`src/rtl/arith_pkg.sv`:
```
// arith_pkg: shared state encodings and default widths for the arithmetic datapath
package arith_pkg;
   localparam int DEF_DIVIDEND_W = 32;
   localparam int DEF_DIVISOR_W  = 16;
   typedef enum logic [1:0] {ST_IDLE = 2'd0, ST_CALC = 2'd1, ST_DONE = 2'd2} state_t;
   function automatic int cnt_w(input int w);
      return $clog2(w);
   endfunction
endpackage

```
`src/rtl/div_step.sv`:
```
// div_step: one restoring-division iteration, conditional subtract of the divisor
module div_step #(
   parameter int DIVISOR_W = 16
) (
   input  logic [DIVISOR_W:0]   i_rem,
   input  logic [DIVISOR_W-1:0] i_divisor,
   output logic [DIVISOR_W-1:0] o_rem,
   output logic                 o_q_bit
);
   logic [DIVISOR_W-1:0] w_diff;
   // the result is always below the divisor, so the low bits of the difference suffice
   assign w_diff  = i_rem[DIVISOR_W-1:0] - i_divisor;
   assign o_q_bit = i_rem >= {1'b0, i_divisor};
   assign o_rem   = o_q_bit ? w_diff : i_rem[DIVISOR_W-1:0];
endmodule

```
`src/rtl/divider_32by16_seq.sv`:
```
// divider_32by16_seq: restoring radix-2 unsigned divider, one quotient bit per clock,
// valid/ready handshakes on operands and result
module divider_32by16_seq
   import arith_pkg::*;
#(
   parameter int DIVIDEND_W = DEF_DIVIDEND_W,
   parameter int DIVISOR_W  = DEF_DIVISOR_W
) (
   input  logic                  clk,
   input  logic                  rst_n,
   input  logic                  in_valid,
   output logic                  in_ready,
   input  logic [DIVIDEND_W-1:0] dividend,
   input  logic [DIVISOR_W-1:0]  divisor,
   output logic                  out_valid,
   input  logic                  out_ready,
   output logic [DIVIDEND_W-1:0] quotient,
   output logic [DIVISOR_W-1:0]  remainder,
   output logic                  div_by_zero
);
   localparam int CNT_W = cnt_w(DIVIDEND_W);
   state_t                r_state, w_next;
   logic [CNT_W-1:0]      r_cnt;
   logic [DIVIDEND_W-1:0] r_shift, r_quo;
   logic [DIVISOR_W-1:0]  r_rem, r_div, r_rem_out, w_rem_out;
   logic [DIVISOR_W:0]    w_rem_in;
   logic                  r_dbz, w_q_bit, w_accept, w_last;

   assign in_ready    = rst_n && r_state == ST_IDLE;
   assign out_valid   = r_state == ST_DONE;
   assign w_accept    = in_valid && in_ready;
   assign w_last      = r_cnt == CNT_W'(DIVIDEND_W - 1);
   assign w_rem_in    = {r_rem, r_shift[DIVIDEND_W-1]};
   assign quotient    = r_quo;
   assign remainder   = r_rem_out;
   assign div_by_zero = r_dbz;

   div_step #(.DIVISOR_W(DIVISOR_W)) u_step (
      .i_rem     (w_rem_in),
      .i_divisor (r_div),
      .o_rem     (w_rem_out),
      .o_q_bit   (w_q_bit)
   );

   always_comb begin
      w_next = r_state;
      case (r_state)
         ST_IDLE: if (w_accept) w_next = divisor == '0 ? ST_DONE : ST_CALC;
         ST_CALC: if (w_last) w_next = ST_DONE;
         ST_DONE: if (out_ready) w_next = ST_IDLE;
         default: w_next = ST_IDLE;
      endcase
   end

   always_ff @(posedge clk or negedge rst_n) begin
      if (!rst_n) begin
         r_state   <= ST_IDLE;
         r_cnt     <= '0;
         r_shift   <= '0;
         r_rem     <= '0;
         r_div     <= '0;
         r_quo     <= '0;
         r_rem_out <= '0;
         r_dbz     <= 1'b0;
      end else begin
         r_state <= w_next;
         if (w_accept) begin
            r_shift <= dividend;
            r_div   <= divisor;
            r_rem   <= '0;
            r_cnt   <= '0;
            if (divisor == '0) begin
               r_quo     <= '1;
               r_rem_out <= dividend[DIVISOR_W-1:0];
               r_dbz     <= 1'b1;
            end
         end else if (r_state == ST_CALC) begin
            // the dividend register empties from the top while quotient bits fill from the bottom
            r_shift <= {r_shift[DIVIDEND_W-2:0], w_q_bit};
            r_rem   <= w_rem_out;
            r_cnt   <= r_cnt + CNT_W'(1);
            if (w_last) begin
               r_quo     <= {r_shift[DIVIDEND_W-2:0], w_q_bit};
               r_rem_out <= w_rem_out;
               r_dbz     <= 1'b0;
            end
         end
      end
   end
endmodule

```
`config.mk`:
```
export PLATFORM = asap7
export DESIGN_NAME = divider_32by16_seq
export DESIGN_NICKNAME = d
export VERILOG_FILES = /design/src/rtl/arith_pkg.sv /design/src/rtl/div_step.sv /design/src/rtl/divider_32by16_seq.sv
export SDC_FILE = /design/constraint.sdc
export NUM_CORES = 1
export LEC_CHECK = 0
export ABC_CLOCK_PERIOD_IN_PS = 270
export BUFFER_PORTS_ARGS = -buffer_cell BUFx3_ASAP7_75t_R
export CORE_ASPECT_RATIO = 1.2
export CORE_MARGIN = 0.5
export CORE_UTILIZATION = 50
export CORNER = BC
export CTS_CLUSTER_DIAMETER = 50
export DETAILED_ROUTE_END_ITERATION = 10
export GPL_ROUTABILITY_DRIVEN = 0
export PLACE_DENSITY_LB_ADDON = 0.05
export SLEW_MARGIN = 20
export SYNTH_ARGS = -nofsm -noshare
export SYNTH_HDL_FRONTEND = slang
export SYNTH_SLANG_ARGS = --single-unit
export TNS_END_PERCENT = 30
```
`constraint.sdc`:
```
# times in ps, capacitances in fF
create_clock -name clk -period 270 [get_ports clk]
set_clock_uncertainty 15 [all_clocks]
set_input_delay 54 -clock clk [delete_from_list [all_inputs] [get_ports clk]]
set_output_delay 54 -clock clk [all_outputs]
set_load 2 [all_outputs]
```
# Word-level counts from Yosys, hierarchy flattened
# Cells that the tools add are included.
dict set report totals {
  inputBits 52
  word_cells 50
  output_inout_bits 51
  register_bits 120
}
dict set report classes {
  n_mux 24
  n_addsub 2
  n_eq_ne 7
  order_cmp 1
  reduce_logical 8
}
# cell n
set ops {}
lappend ops {{2-to-1 mux 32 bit} 6}
lappend ops {{2-to-1 mux 16 bit} 7}
lappend ops {{>= comparator 17 x 16 -> 1 bit} 1}
lappend ops {{logical NOT 16 bit} 1}
lappend ops {{subtractor 16 bit} 1}
lappend ops {{2-to-1 mux 5 bit} 2}
lappend ops {{2-to-1 mux 2 bit} 4}
lappend ops {{one-hot mux 2 bit (3 select lines)} 1}
lappend ops {{AND reduction 3 bit} 2}
lappend ops {{adder 5 x 1 -> 5 bit (second input constant)} 1}
lappend ops {{equality test 5 bit (second input constant)} 1}
lappend ops {{2-to-1 mux 1 bit} 4}
lappend ops {{!= test 2 x 1 -> 1 bit (second input constant)} 2}
lappend ops {{!= test 2 bit (second input constant)} 2}
lappend ops {{nonzero test 2 bit} 2}
lappend ops {{equality test 2 x 1 -> 1 bit (second input constant)} 1}
lappend ops {{equality test 2 bit (second input constant)} 1}
lappend ops {{logical AND 1 bit} 2}
lappend ops {{logical NOT 2 bit} 1}

# Logic depth before layout (Yosys ltp)
# Gate-level depths: netlist of run 1.
dict set report depth {
  depth_word 5
  depth_mapped 10
  ltp_nobuf 10
}

# Cells and area by module
# From an unflattened synthesis of run 1, not the netlist that was laid out.
dict set report unflattened {
  cells_unflattened 738
  hier_area_um2 107.148
}
# module area_per_inst_um2 n_inst cells_each seq_area_each_um2
set modules_own_cells {}
lappend modules_own_cells {divider_32by16_seq 88.355 1 577 45.490}
lappend modules_own_cells {div_step 18.794 1 161 0.000}

# Least setup slack after synthesis of run 1
# OpenSTA, ideal clock, no wires.
dict set report synth_timing {
  path_kind {flip-flop to flip-flop}
  startpoint {reg r_state[0]}
  endpoint {reg r_rem_out[13], in the netlist remainder[13]}
  path_stages_with_launch 11
  setup_time_ps 14.6
  synth_period_minus_slack_ps 265.9
  t_arrival_ps 236.3
  n_path_buf 2
  setup_slack_ps 4.1
  path_cell_list {DFFASRHQNx1 > INVx3 > NAND2x2 > OR4x1 > OR3x1 > BUFx3 > OA21x2 > BUFx6f > NAND2x1 > AND5x1 > OR2x2}
}
dict set report synth_between {
  elab_chain_cells 5
  elab_cells_between_ends 9
}
# item line
set synth_rtl {}
lappend synth_rtl {{from (decl)} divider_32by16_seq.sv:22} ;# state_t r_state, w_next;
lappend synth_rtl {{from (signal assigned)} divider_32by16_seq.sv:66} ;# r_state <= w_next;
lappend synth_rtl {{logical NOT 2 bit} divider_32by16_seq.sv:29} ;# assign in_ready = rst_n && r_state == ST_IDLE;
lappend synth_rtl {{logical AND 1 bit} divider_32by16_seq.sv:29}
lappend synth_rtl {{logical AND 1 bit} divider_32by16_seq.sv:31} ;# assign w_accept = in_valid && in_ready;
lappend synth_rtl {{!= test 2 x 1 -> 1 bit (no line) / nonzero test 2 bit (equally long branches)} --}
lappend synth_rtl {{AND reduction 3 bit (no line)} --}
lappend synth_rtl {{to (signal assigned)} divider_32by16_seq.sv:74} ;# r_rem_out <= dividend[DIVISOR_W-1:0];
lappend synth_rtl {{to (signal assigned)} divider_32by16_seq.sv:84} ;# r_rem_out <= w_rem_out;
lappend synth_rtl {{to (decl)} divider_32by16_seq.sv:25} ;# logic [DIVISOR_W-1:0] r_rem, r_div, r_rem_out, w_rem_out;
# Parallel ways exist; a longest one is shown, timed or not.
# A chain may end at the register's enable or synchronous reset.

# Worst setup path in the final report of run 1
dict set report layout_timing {
  startpoint {reg r_rem[5]}
  endpoint {reg r_rem_out[0], in the netlist remainder[0]}
}
dict set report layout_between {
  elab_chain_cells 5
}
# item line
set layout_rtl {}
lappend layout_rtl {{from (decl)} divider_32by16_seq.sv:25}
lappend layout_rtl {{from (signal assigned)} divider_32by16_seq.sv:80} ;# r_rem <= w_rem_out;
lappend layout_rtl {{>= comparator 17 x 16 -> 1 bit} div_step.sv:13} ;# assign o_q_bit = i_rem >= {1'b0, i_divisor};
lappend layout_rtl {{2-to-1 mux 16 bit} div_step.sv:14} ;# assign o_rem = o_q_bit ? w_diff : i_rem[DIVISOR_W-1:0];
lappend layout_rtl {{2-to-1 mux 16 bit} divider_32by16_seq.sv:82} ;# if (w_last) begin
lappend layout_rtl {{2-to-1 mux 16 bit} divider_32by16_seq.sv:77} ;# end else if (r_state == ST_CALC) begin
lappend layout_rtl {{2-to-1 mux 16 bit} divider_32by16_seq.sv:67} ;# if (w_accept) begin
# Every way passes these cells. The select of a mux whose other input is x is not followed.

==> results of run 1 <==
layer usage:
metal  routed length (µm)  global-route usage  vias to the layer above  share of wire
M7                      0                   0                        -              0
M6                      0                   0                        0              0
M5                     50              0.0263                        0          0.022
M4                    176              0.0244                       62          0.078
M3                   1220               0.265                      456           0.54
M2                    804               0.276                     4412           0.36
M1                      -                   -                     2924              -
registers in the layout, summed over array words and instances (netlist names):
name,cells
r_cnt,5
remainder,16
r_div,16
r_shift,32
r_state,2
r_rem,16
quotient,32
div_by_zero,1
worst max-delay path by stage:
stage               startpoint             to
finish                r_rem[5]   remainder[0]
global route          r_rem[5]   remainder[0]
CTS                 r_state[1]       in_ready
detailed placement  divisor[5]  remainder[14]
global placement    divisor[5]  remainder[14]
floorplan           r_state[0]  remainder[13]
repair_timing:
action                                  4_1_cts  5_1_grt
pin swaps                                     0       12
gates cloned                                  0        1
setup buffers                                 1        8
endpoints found under the hold margin        42       19
endpoints found under the setup margin        1       14
resized for setup                             0        2
hold buffers                                 41       19
critical path, delay by kind of cell (launching register included):
kind | cells | cell delay (ps)
AO/OA/AOI/OAI | 5 | 99
flip-flops | 1 | 51
AND/OR/NAND/NOR | 2 | 39
XOR/XNOR | 1 | 32
buffers and inverters | 1 | 15
power by group through the flow:
stage                     registers (µW)  logic (µW)  clock network [µW]
after floorplan                     1440        2510                   0
after global placement              1450        3070                   0
after detailed placement            1450        3090                   0
after CTS                           1440        3130                 724
after global routing                1450        3330                 745
final                               1430        3200                 719
cell type report:
| type | instances | area [µm²] | area share |
|---|---|---|---|
| flip-flops and latches | 120 | 45.5 | 0.352 |
| tie cells | 120 | 5.25 | 0.0406 |
| well taps | 114 | 3.32 | 0.0257 |
| clock buffers | 18 | 3.60 | 0.0279 |
| multi-input cells | 421 | 46.0 | 0.356 |
| clock inverters | 13 | 1.37 | 0.0106 |
| inverters | 102 | 4.52 | 0.0350 |
| repair buffers | 226 | 19.7 | 0.152 |
cells by family after synthesis:
family,count (synthesis)
DFF,120
adders and majority gates,6
other,1
xor gates and xnor gates,28
AOI/OAI and AO/OA,252
buffers and inverters,145
and+or+nand+nor,135
cell usage after synthesis, drive strengths merged:
cell	number
AO21	90
XNOR2	24
AO32	32
MAJ	5
AOI211	2
OR3	15
OR4	6
AO221	3
DFFASRHQN	120
OAI21	8
INV	102
AO211	1
TIEHI	1
AND4	5
AND3	20
FA	1
XOR2	4
AOI221	1
NOR2	18
OA211	33
OAI22	7
AO22	5
AND5	1
OR5	2
OA31	2
AOI21	14
NAND3	1
OR2	13
AND2	30
BUF	43
NAND2	23
AOI22	33
NOR3	1
OA21	21
through the flow:
step | instances | total power (µW) | TNS (ps)
2_1_floorplan | 806 | 3950 | 0
4_1_cts | 1106 | 5300 | 0
3_5_place_dp | 1033 | 4540 | -14.8
3_3_place_gp | 1033 | 4520 | -0.269
5_1_grt | 1134 | 5530 | -10.3
6_report | 1134 | 5350 | -0.272
==> reports/results.txt, run 1 <==
Status: finished with violations
Violated checks: setup timing
Simple logic cell fraction of the synthesized area: 0.124
Grt total ovfl: 0
Proportion of layout cells with a drive suffix above 1: 0.386
Worst VDD drop: 9660 µV
Lkg Pwr: 0.0748 µW
Total die area: 229 µm²
Wire length of the first global-routing pass: 3.53 mm
Via count: 7854
TritonCTS buffer count: 17
Number of ports placed on the die boundary: 103
Sequential area share after synthesis: 0.456
Synthesis Warnings: 1
Maximum number of pins on one net before global-route repair: 63
Sort of element at the end of the critical path: flip-flop
Number of stages on the worst hold path: 3
Arrival time of the worst setup path: 300 ps
Final hold slack: 1.95 ps
Number of nets in the layout: 1061
Setup repair after global routing missed its margin: yes
First-pass detailed-route iteration total: 3
Count of routing violations after the opening detailed-route iteration: 258
Main combinational cell family by area after synthesis: compound AO/OA/AOI/OAI gates
CTS Buffer Depth: 2
Max-capacitance violation count: 0
Total count of max-transition violations in the final report: 0
Combinational Power Share: 0.598
DRC violation count after routing: 0
Clock Power Share: 0.134
Worst hold path startpoint: divisor[14]
Final setup margin: -0.272 ps
Source-to-sink clock delay at the later pin of the worst-skew pair: 62 ps
Ranking of synthesized cells by area: DFFASRHQNx1_ASAP7_75t_R 46%, AO21x1_ASAP7_75t_R 7.8%, AOI22x1_ASAP7_75t_R 4.8%
Worst slew margin relative to its limit: 0.356
Crit path cell chain: XNOR2x2, AND2x2, AO32x1, OA21x2, AO21x2, BUFx6f, OA211x2, OR3x1, AOI22x1
Synthesized area: 99.7 µm²
Worst Setup Path Type: flip-flop to flip-flop
Area of the core: 198 µm²
Number of synthesized register bits: 120
Number of antenna diodes: 0
Number of filler instances in the final layout: 1030
Hold endpoint: r_div[14]
Critical Path Source Type: flip-flop
Compound-gate portion of the synthesized area: 0.284
Time the final worst path needs with I/O delays and setup: 270 ps
Finished layout cell area: 129 µm²
Number of nets still failing antenna checks after routing: 0
Number of cell instances on the worst register-to-register path: 9
Port bufs: 102
Number of placement rows: 57
Hpwl dp: 1.60 mm
TritonCTS Sinks: 120
Proportion of power drawn by flip-flops and latches: 0.268
Number of unique standard cell types used by synthesis: 43
Share of synthesized cell area in full adder, half adder and majority cells: 0.00862
Int Pwr: 3340 µW
Syn Inst Count: 687
Capturing point of the worst reg2reg path: remainder[0]
Number of levels the H-tree was split into: 4
Root Driver: BUFx4_ASAP7_75t_R
Reg-to-Reg Start: r_rem[5]
Via/cell ratio: 6.93
Required time of the critical path: 300 ps
Post-Place Cell Area: 119 µm²
Overall routed net length: 2.25 mm
Largest fanout on the critical path: 5
GRT Util Overall: 0.121
Largest stage delay, worst path: 51 ps
Min-Delay Path Class: primary input to flip-flop
Share of the synthesized area in the top cell type: 0.456
Chip Height: 16.5 µm
Fraction of the core area covered by cells at the end of the flow: 0.653
Endpoints failing hold: 0
Layout-stage area growth over the synthesis result: 29.6%
Period utilization: 1.00
Power dissipated by switching net loads: 2010 µW
Reg-to-reg slack, setup: -0.3 ps
Post-DR wirelength/cell: 1.98 µm
Post-place setup slack: -4.79 ps
Worst Max-Slew Pin Slew: 206 ps
Achievable frequency: 3700 MHz
Power density cells: 41400 nW/µm²
Slowest cell on the critical path: DFFASRHQNx1_ASAP7_75t_R
Starting Density: 0.504
Vias in the first global route: 7168
Mean area per synthesized cell: 0.145 µm²
Die X-Extent: 13.9 µm
Final setup vio count: 1
XOR/XNOR Fraction of Synth Area: 0.0452
Switching power as a share of total power: 0.376
Most common library cell in the layout ignoring fill and taps: BUFx3_ASAP7_75t_R
Commonest non-fill, non-tap cells in the layout: 151 x BUFx3_ASAP7_75t_R, 120 x DFFASRHQNx1_ASAP7_75t_R, 120 x TIEHIx1_ASAP7_75t_R
Post-synth top area cell: DFFASRHQNx1_ASAP7_75t_R
Clk slew on worst S/H paths: 12 ps
CTS tree: built
(Power assumes the default switching activity.)
==> run 2: changes to the inputs <==
TNS_END_PERCENT = default   (was 30)
==> run 2 against run 1 <==
Compared with the run above: critical path depth unchanged; flip-flop and latch count is the same; non-clock buffer count grew 1; total power up 0.19%; largest cell class unchanged; cell count about the same; register-to-register slack hardly changed; the flow now finishes without violations; final area hardly changed; routed wire length is essentially flat.
==> reports/results.txt, run 2 (synthesis gave the netlist of run 1 again) <==
Most common library cell in the layout ignoring fill and taps: BUFx3_ASAP7_75t_R
Slowest cell on the critical path: DFFASRHQNx1_ASAP7_75t_R
Period utilization: 1.00 (-0.00118)
Largest fanout on the critical path: 5 (unchanged)
Combined area of the multi-input logic cells: 46.0 µm² (unchanged)
Total count of max-transition violations in the final report: 0 (unchanged)
Source-to-sink clock delay at the later pin of the worst-skew pair: 62 ps (about the same)
Proportion of layout cells with a drive suffix above 1: 0.387 (+0.000601)
Count of routing violations after the opening detailed-route iteration: 247 (-4.3%)
Crit path cell chain: XNOR2x2, AND2x2, AO32x1, OA21x2, AO21x2, BUFx6f, OA211x2, OR3x1, AOI22x1
Layout Cells excl Fill: 1135 (+0.088%)
Layout-stage area growth over the synthesis result: 29.7% (about the same)
Chip Height: 16.5 µm (unchanged)
Starting Density: 0.504 (unchanged)
First-pass detailed-route iteration total: 4 (+1)
Buffers & Inverters on Critical Path: 1 (unchanged)
Worst Max-Slew Pin Slew: 215 ps (+8.85 ps)
Number of filler instances in the final layout: 1032 (+0.19%)
Worst Setup Path Type: flip-flop to flip-flop
Number of levels the H-tree was split into: 4 (unchanged)
Via count: 7836 (-0.23%)
Endpoints failing hold: 0 (unchanged)
TritonCTS buffer count: 17 (unchanged)
Power density cells: 41500 nW/µm² (+0.12%)
Total negative slack: 0 ps (+0.272 ps)
Vias in the first global route: 7168 (unchanged)
Commonest non-fill, non-tap cells in the layout: 152 x BUFx3_ASAP7_75t_R, 120 x DFFASRHQNx1_ASAP7_75t_R, 120 x TIEHIx1_ASAP7_75t_R
Required time of the critical path: 300 ps (about the same)
Achievable frequency: 3700 MHz (+0.12%)
Grt total ovfl: 0 (unchanged)
Setup repair after global routing missed its margin: yes
Clk slew on worst S/H paths: 12 ps (about the same)
Via/cell ratio: 6.90 (-0.32%)
Worst VDD drop: 9660 µV (about the same)
Sort of element at the end of the critical path: flip-flop
Cell count after placement: 1033 (unchanged)
Port bufs: 102 (unchanged)
Total die area: 229 µm² (unchanged)
CP top delay family: compound AO/OA/AOI/OAI gates
Critical Path Source Type: flip-flop
TritonCTS Sinks: 120 (unchanged)
Number of nets still failing antenna checks after routing: 0 (unchanged)
Post-DR wirelength/cell: 1.98 µm (-0.18%)
Root Driver: BUFx4_ASAP7_75t_R
Number of placement rows: 57 (unchanged)
Number of nets in the layout: 1062 (+0.094%)
Hpwl dp: 1.60 mm (unchanged)
CTS tree: built
Status: completed
Overall routed net length: 2.25 mm (about the same)
Footprint of the flip-flops and latches: 45.5 µm² (unchanged)
Final setup vio count: 0 (-1)
Worst slew margin relative to its limit: 0.328 (-0.0277)
Largest stage delay, worst path: 51 ps (about the same)
Die X-Extent: 13.9 µm (unchanged)
Final hold slack: 1.95 ps (-0.00665 ps)
Max-capacitance violation count: 0 (unchanged)
Time the final worst path needs with I/O delays and setup: 270 ps (-0.319 ps)
Number of antenna diodes: 0 (unchanged)
DRC violation count after routing: 0 (unchanged)
Number of ports placed on the die boundary: 103 (unchanged)
Total power consumption of the routed design: 5360 µW (+0.19%)
CTS Buffer Depth: 2 (unchanged)
Area of the core: 198 µm² (unchanged)
Maximum number of pins on one net before global-route repair: 63 (unchanged)
Arrival time of the worst setup path: 300 ps (about the same)
Wire length of the first global-routing pass: 3.53 mm (unchanged)
GRT Util Overall: 0.121 (unchanged)
Lkg Pwr: 0.0749 µW (about the same)
Min-Delay Path Class: primary input to flip-flop
-- run 2: timing repair --
item                       CTS  global route
setup endpoints to repair    1            14
pin swaps                    0            10
gates cloned                 0             1
setup buffers                1             9
hold buffers                41            19
gates resized for setup      0             2
hold endpoints to repair    42            19
-- run 2: routing by layer --
| layer | global-route usage | vias up | wire length [µm] |
|---|---|---|---|
| M4 | 0.0244 | 60 | 177 |
| M3 | 0.265 | 439 | 1220 |
| M6 | 0 | 0 | 0 |
| M7 | 0 | - | 0 |
| M1 | - | 2926 | - |
| M5 | 0.0263 | 0 | 50 |
| M2 | 0.276 | 4411 | 799 |
-- run 2: area by class of cell --
class                      count  area share
clock buffer                  18      0.0278
clock inverter                13      0.0106
inverter                     102      0.0349
multi-input combinational    421       0.356
sequential                   120       0.352
tap                          114      0.0257
tie                          120      0.0406
timing repair buffer         227       0.153
-- run 2: worst register-to-register path, stage by stage (launching register included) --
cell	delay, ps
DFFASRHQNx1_ASAP7_75t_R	51
XNOR2x2_ASAP7_75t_R	32
AND2x2_ASAP7_75t_R	15
AO32x1_ASAP7_75t_R	22
OA21x2_ASAP7_75t_R	19
AO21x2_ASAP7_75t_R	25
BUFx6f_ASAP7_75t_R	16
OA211x2_ASAP7_75t_R	24
OR3x1_ASAP7_75t_R	24
AOI22x1_ASAP7_75t_R	11
-- run 2: path summary, 6_finish.rpt --
check | start | to | cells past startpoint | slack (ps)
setup reg to reg | r_rem[5] | remainder[0] | 9 | 0.05
hold reg to reg | r_shift[21] | quotient[22] | 1 | 21
max in group asynchronous | rst_n | r_div[13] | 2 | 168
hold / removal | divisor[14] | r_div[14] | 3 | 2
min in group asynchronous | rst_n | r_shift[8] | 2 | 3
setup / recovery | r_rem[5] | remainder[0] | 9 | 0.05
-- run 2: power breakdown --
part	internal (µW)	switching, µW
clock network	405	314
registers	1160	275
logic	1780	1430
-- run 2: stage by stage --
step | utilization | setup slack, ps | area, µm²
finish | 0.654 | 0.0471 | 129
global route | 0.654 | -2.44 | 129
CTS | 0.642 | 0.869 | 127
detailed placement | 0.601 | -4.79 | 119
global placement | 0.601 | -0.269 | 119
floorplan | - | 4.08 | 105
==> run 3: changes to the inputs <==
PLACE_DENSITY = 0.75   (was default)
PLACE_DENSITY_LB_ADDON = default   (was 0.05)
==> run 3 against run 2 <==
Compared with the run above: the flow now finishes with violations (hold timing); first-iteration DRC count shrank 14%; count of clock-buffer cells in the layout increased by 9; non-clock buffer count is 9 lower; worst setup slack better by 5.0 ps; highest routed layer unchanged; core utilization is 0.081 points lower; die area stayed put.
==> reports/results.txt, run 3 (synthesis gave the netlist of run 1 again) <==
Endpoints failing hold: 2 (+2)
Clock Power Share: 0.154 (+0.020)
Lkg Pwr: 0.0750 µW (+0.12%)
TritonCTS Sinks: 120 (unchanged)
Via count: 7742 (-1.2%)
Critical Path Source Type: flip-flop
Number of ports placed on the die boundary: 103 (unchanged)
Starting Density: 0.504 (unchanged)
Total count of max-transition violations in the final report: 0 (unchanged)
Achievable frequency: 3770 MHz (+1.9%)
Combinational Power Share: 0.581 (-0.018)
TritonCTS buffer count: 17 (unchanged)
Number of nets still failing antenna checks after routing: 0 (unchanged)
Power density cells: 42000 nW/µm² (+1.4%)
Power dissipated by switching net loads: 1960 µW (-3.0%)
Clk slew on worst S/H paths: 11 ps (about the same)
Fraction of the core area covered by cells at the end of the flow: 0.653 (-0.000811)
Buffers & Inverters on Critical Path: 2 (+1)
Via/cell ratio: 6.88 (-0.32%)
Number of placement rows: 57 (unchanged)
Slowest cell on the critical path: DFFASRHQNx1_ASAP7_75t_R
CTS Buffer Depth: 2 (unchanged)
Proportion of power drawn by flip-flops and latches: 0.265 (-0.002)
Worst Setup Path Type: flip-flop to flip-flop
Total die area: 229 µm² (unchanged)
Count of routing violations after the opening detailed-route iteration: 212 (-14%)
Commonest non-fill, non-tap cells in the layout: 148 x BUFx3_ASAP7_75t_R, 120 x DFFASRHQNx1_ASAP7_75t_R, 120 x TIEHIx1_ASAP7_75t_R
Crit path cell chain: XNOR2x2, AND4x1, BUFx3, AND3x1, AO21x2, BUFx6f, OA21x2, XNOR2x2, OAI22x1
Final setup margin: 5.00 ps (+4.95 ps)
Min-Delay Path Class: primary input to async pin
Post-DR wirelength/cell: 1.89 µm (-4.5%)
Post-Place Cell Area: 119 µm² (-0.20%)
Hpwl dp: 1.54 mm (-3.8%)
Chip Height: 16.5 µm (unchanged)
Violated checks: hold timing
Largest stage delay, worst path: 50 ps (about the same)
Final hold slack: -1.10 ps (-3.05 ps)
Number of filler instances in the final layout: 1045 (+1.3%)
Required time of the critical path: 299 ps (about the same)
Wire length of the first global-routing pass: 3.35 mm (-5.1%)
Area of the core: 198 µm² (unchanged)
DRC violation count after routing: 0 (unchanged)
Layout-stage area growth over the synthesis result: 29.5%
Largest fanout on the critical path: 9 (+4)
Period utilization: 0.981 (-0.0183)
CTS tree: built
Die X-Extent: 13.9 µm (unchanged)
Sort of element at the end of the critical path: flip-flop
Maximum number of pins on one net before global-route repair: 121 (+92%)
Proportion of layout cells with a drive suffix above 1: 0.380 (-0.00705)
Switching power as a share of total power: 0.360 (-0.0156)
CP top delay family: XOR/XNOR gates
Status: finished with violations
Final setup vio count: 0 (unchanged)
Worst VDD drop: 10900 µV (+13%)
Number of antenna diodes: 0 (unchanged)
Post-place setup slack: 0.919 ps (+5.71 ps)
Max-capacitance violation count: 0 (unchanged)
Vias in the first global route: 6848 (-4.5%)
Time the final worst path needs with I/O delays and setup: 265 ps (-4.95 ps)
Port bufs: 102 (unchanged)
Dominant cell type by count on the critical path: XNOR2x2_ASAP7_75t_R
Worst slew margin relative to its limit: 0.300 (-0.0285)
Arrival time of the worst setup path: 294 ps (-6 ps)
Int Pwr: 3480 µW (+3.8%)
Grt total ovfl: 0 (unchanged)
Number of nets in the layout: 1053 (-0.85%)
Finished layout cell area: 129 µm² (-0.12%)
First-pass detailed-route iteration total: 4 (unchanged)
Number of levels the H-tree was split into: 4 (unchanged)
Root Driver: BUFx4_ASAP7_75t_R
Overall routed net length: 2.13 mm (-5.4%)
Source-to-sink clock delay at the later pin of the worst-skew pair: 61 ps (about the same)
Worst Max-Slew Pin Slew: 224 ps (+9.12 ps)
Most common library cell in the layout ignoring fill and taps: BUFx3_ASAP7_75t_R
GRT Util Overall: 0.115 (-0.00653)
run 3: cell types whose count changed in the layout (fill, tap and decap cells not counted), moves of 2 or more:
cell / change
BUFx2_ASAP7_75t_R: -2
INVx3_ASAP7_75t_R: -3
BUFx8_ASAP7_75t_R: +2
BUFx6f_ASAP7_75t_R: -2
INVx4_ASAP7_75t_R: -2
BUFx3_ASAP7_75t_R: -4
BUFx12_ASAP7_75t_R: +6
INVx5_ASAP7_75t_R: -4
run 3: final cells by class:
| type | count | area [µm²] | share of cell area |
|---|---|---|---|
| Tie cell | 120 | 5.25 | 0.0406 |
| Clock inverter | 3 | 0.248 | 0.00192 |
| Sequential cell | 120 | 45.5 | 0.352 |
| Tap cell | 114 | 3.32 | 0.0257 |
| Timing Repair Buffer | 218 | 18.9 | 0.146 |
| Multi-Input combinational cell | 421 | 46.0 | 0.356 |
| Clock buffer | 27 | 5.42 | 0.0420 |
| Inverter | 102 | 4.51 | 0.0349 |
run 3: path summary, 6_finish.rpt:
check	startpoint	end	slack (ps)	cells after the start
hold / removal	rst_n	r_div[3]	-1	2
max in group asynchronous	rst_n	quotient[17]	169	2
setup reg to reg	r_rem[10]	r_rem[3]	5	9
min in group clk	dividend[26]	r_shift[26]	1	3
hold reg to reg	r_shift[12]	quotient[13]	19	1
setup / recovery	r_rem[10]	r_rem[3]	5	9
run 3: repair_timing:
| action | CTS | global route |
|---|---|---|
| hold buffers | 42 | 16 |
| hold endpoints to repair | 41 | 16 |
| setup endpoints to repair | 0 | 13 |
| gates resized for setup | 0 | 2 |
| setup buffers | 0 | 6 |
run 3: metrics by stage:
stage               TNS, ps  hold slack (ps)  total power (µW)  std cells
floorplan                 0             22.1              3950        806
global placement          0             22.6              4520       1031
detailed placement        0             22.9              4540       1031
CTS                       0           0.0599              5390       1103
global route         -0.207           0.0852              5590       1125
finish                    0            -1.10              5430       1125
run 3: routing by layer:
layer,vias up,track usage,wire (µm),part of all wire
M5,0,0.0208,33,0.016
M3,503,0.252,1150,0.54
M4,66,0.0298,203,0.096
M7,-,0,0,0
M1,2907,-,-,-
M2,4266,0.258,739,0.35
M6,0,0,0,0
run 3: power by group through the flow:
stage	logic [µW]	registers (µW)	clock network, µW
finish	3150	1440	839
global route	3270	1460	867
CTS	3110	1440	844
detailed placement	3090	1450	0
global placement	3070	1450	0
floorplan	2510	1440	0
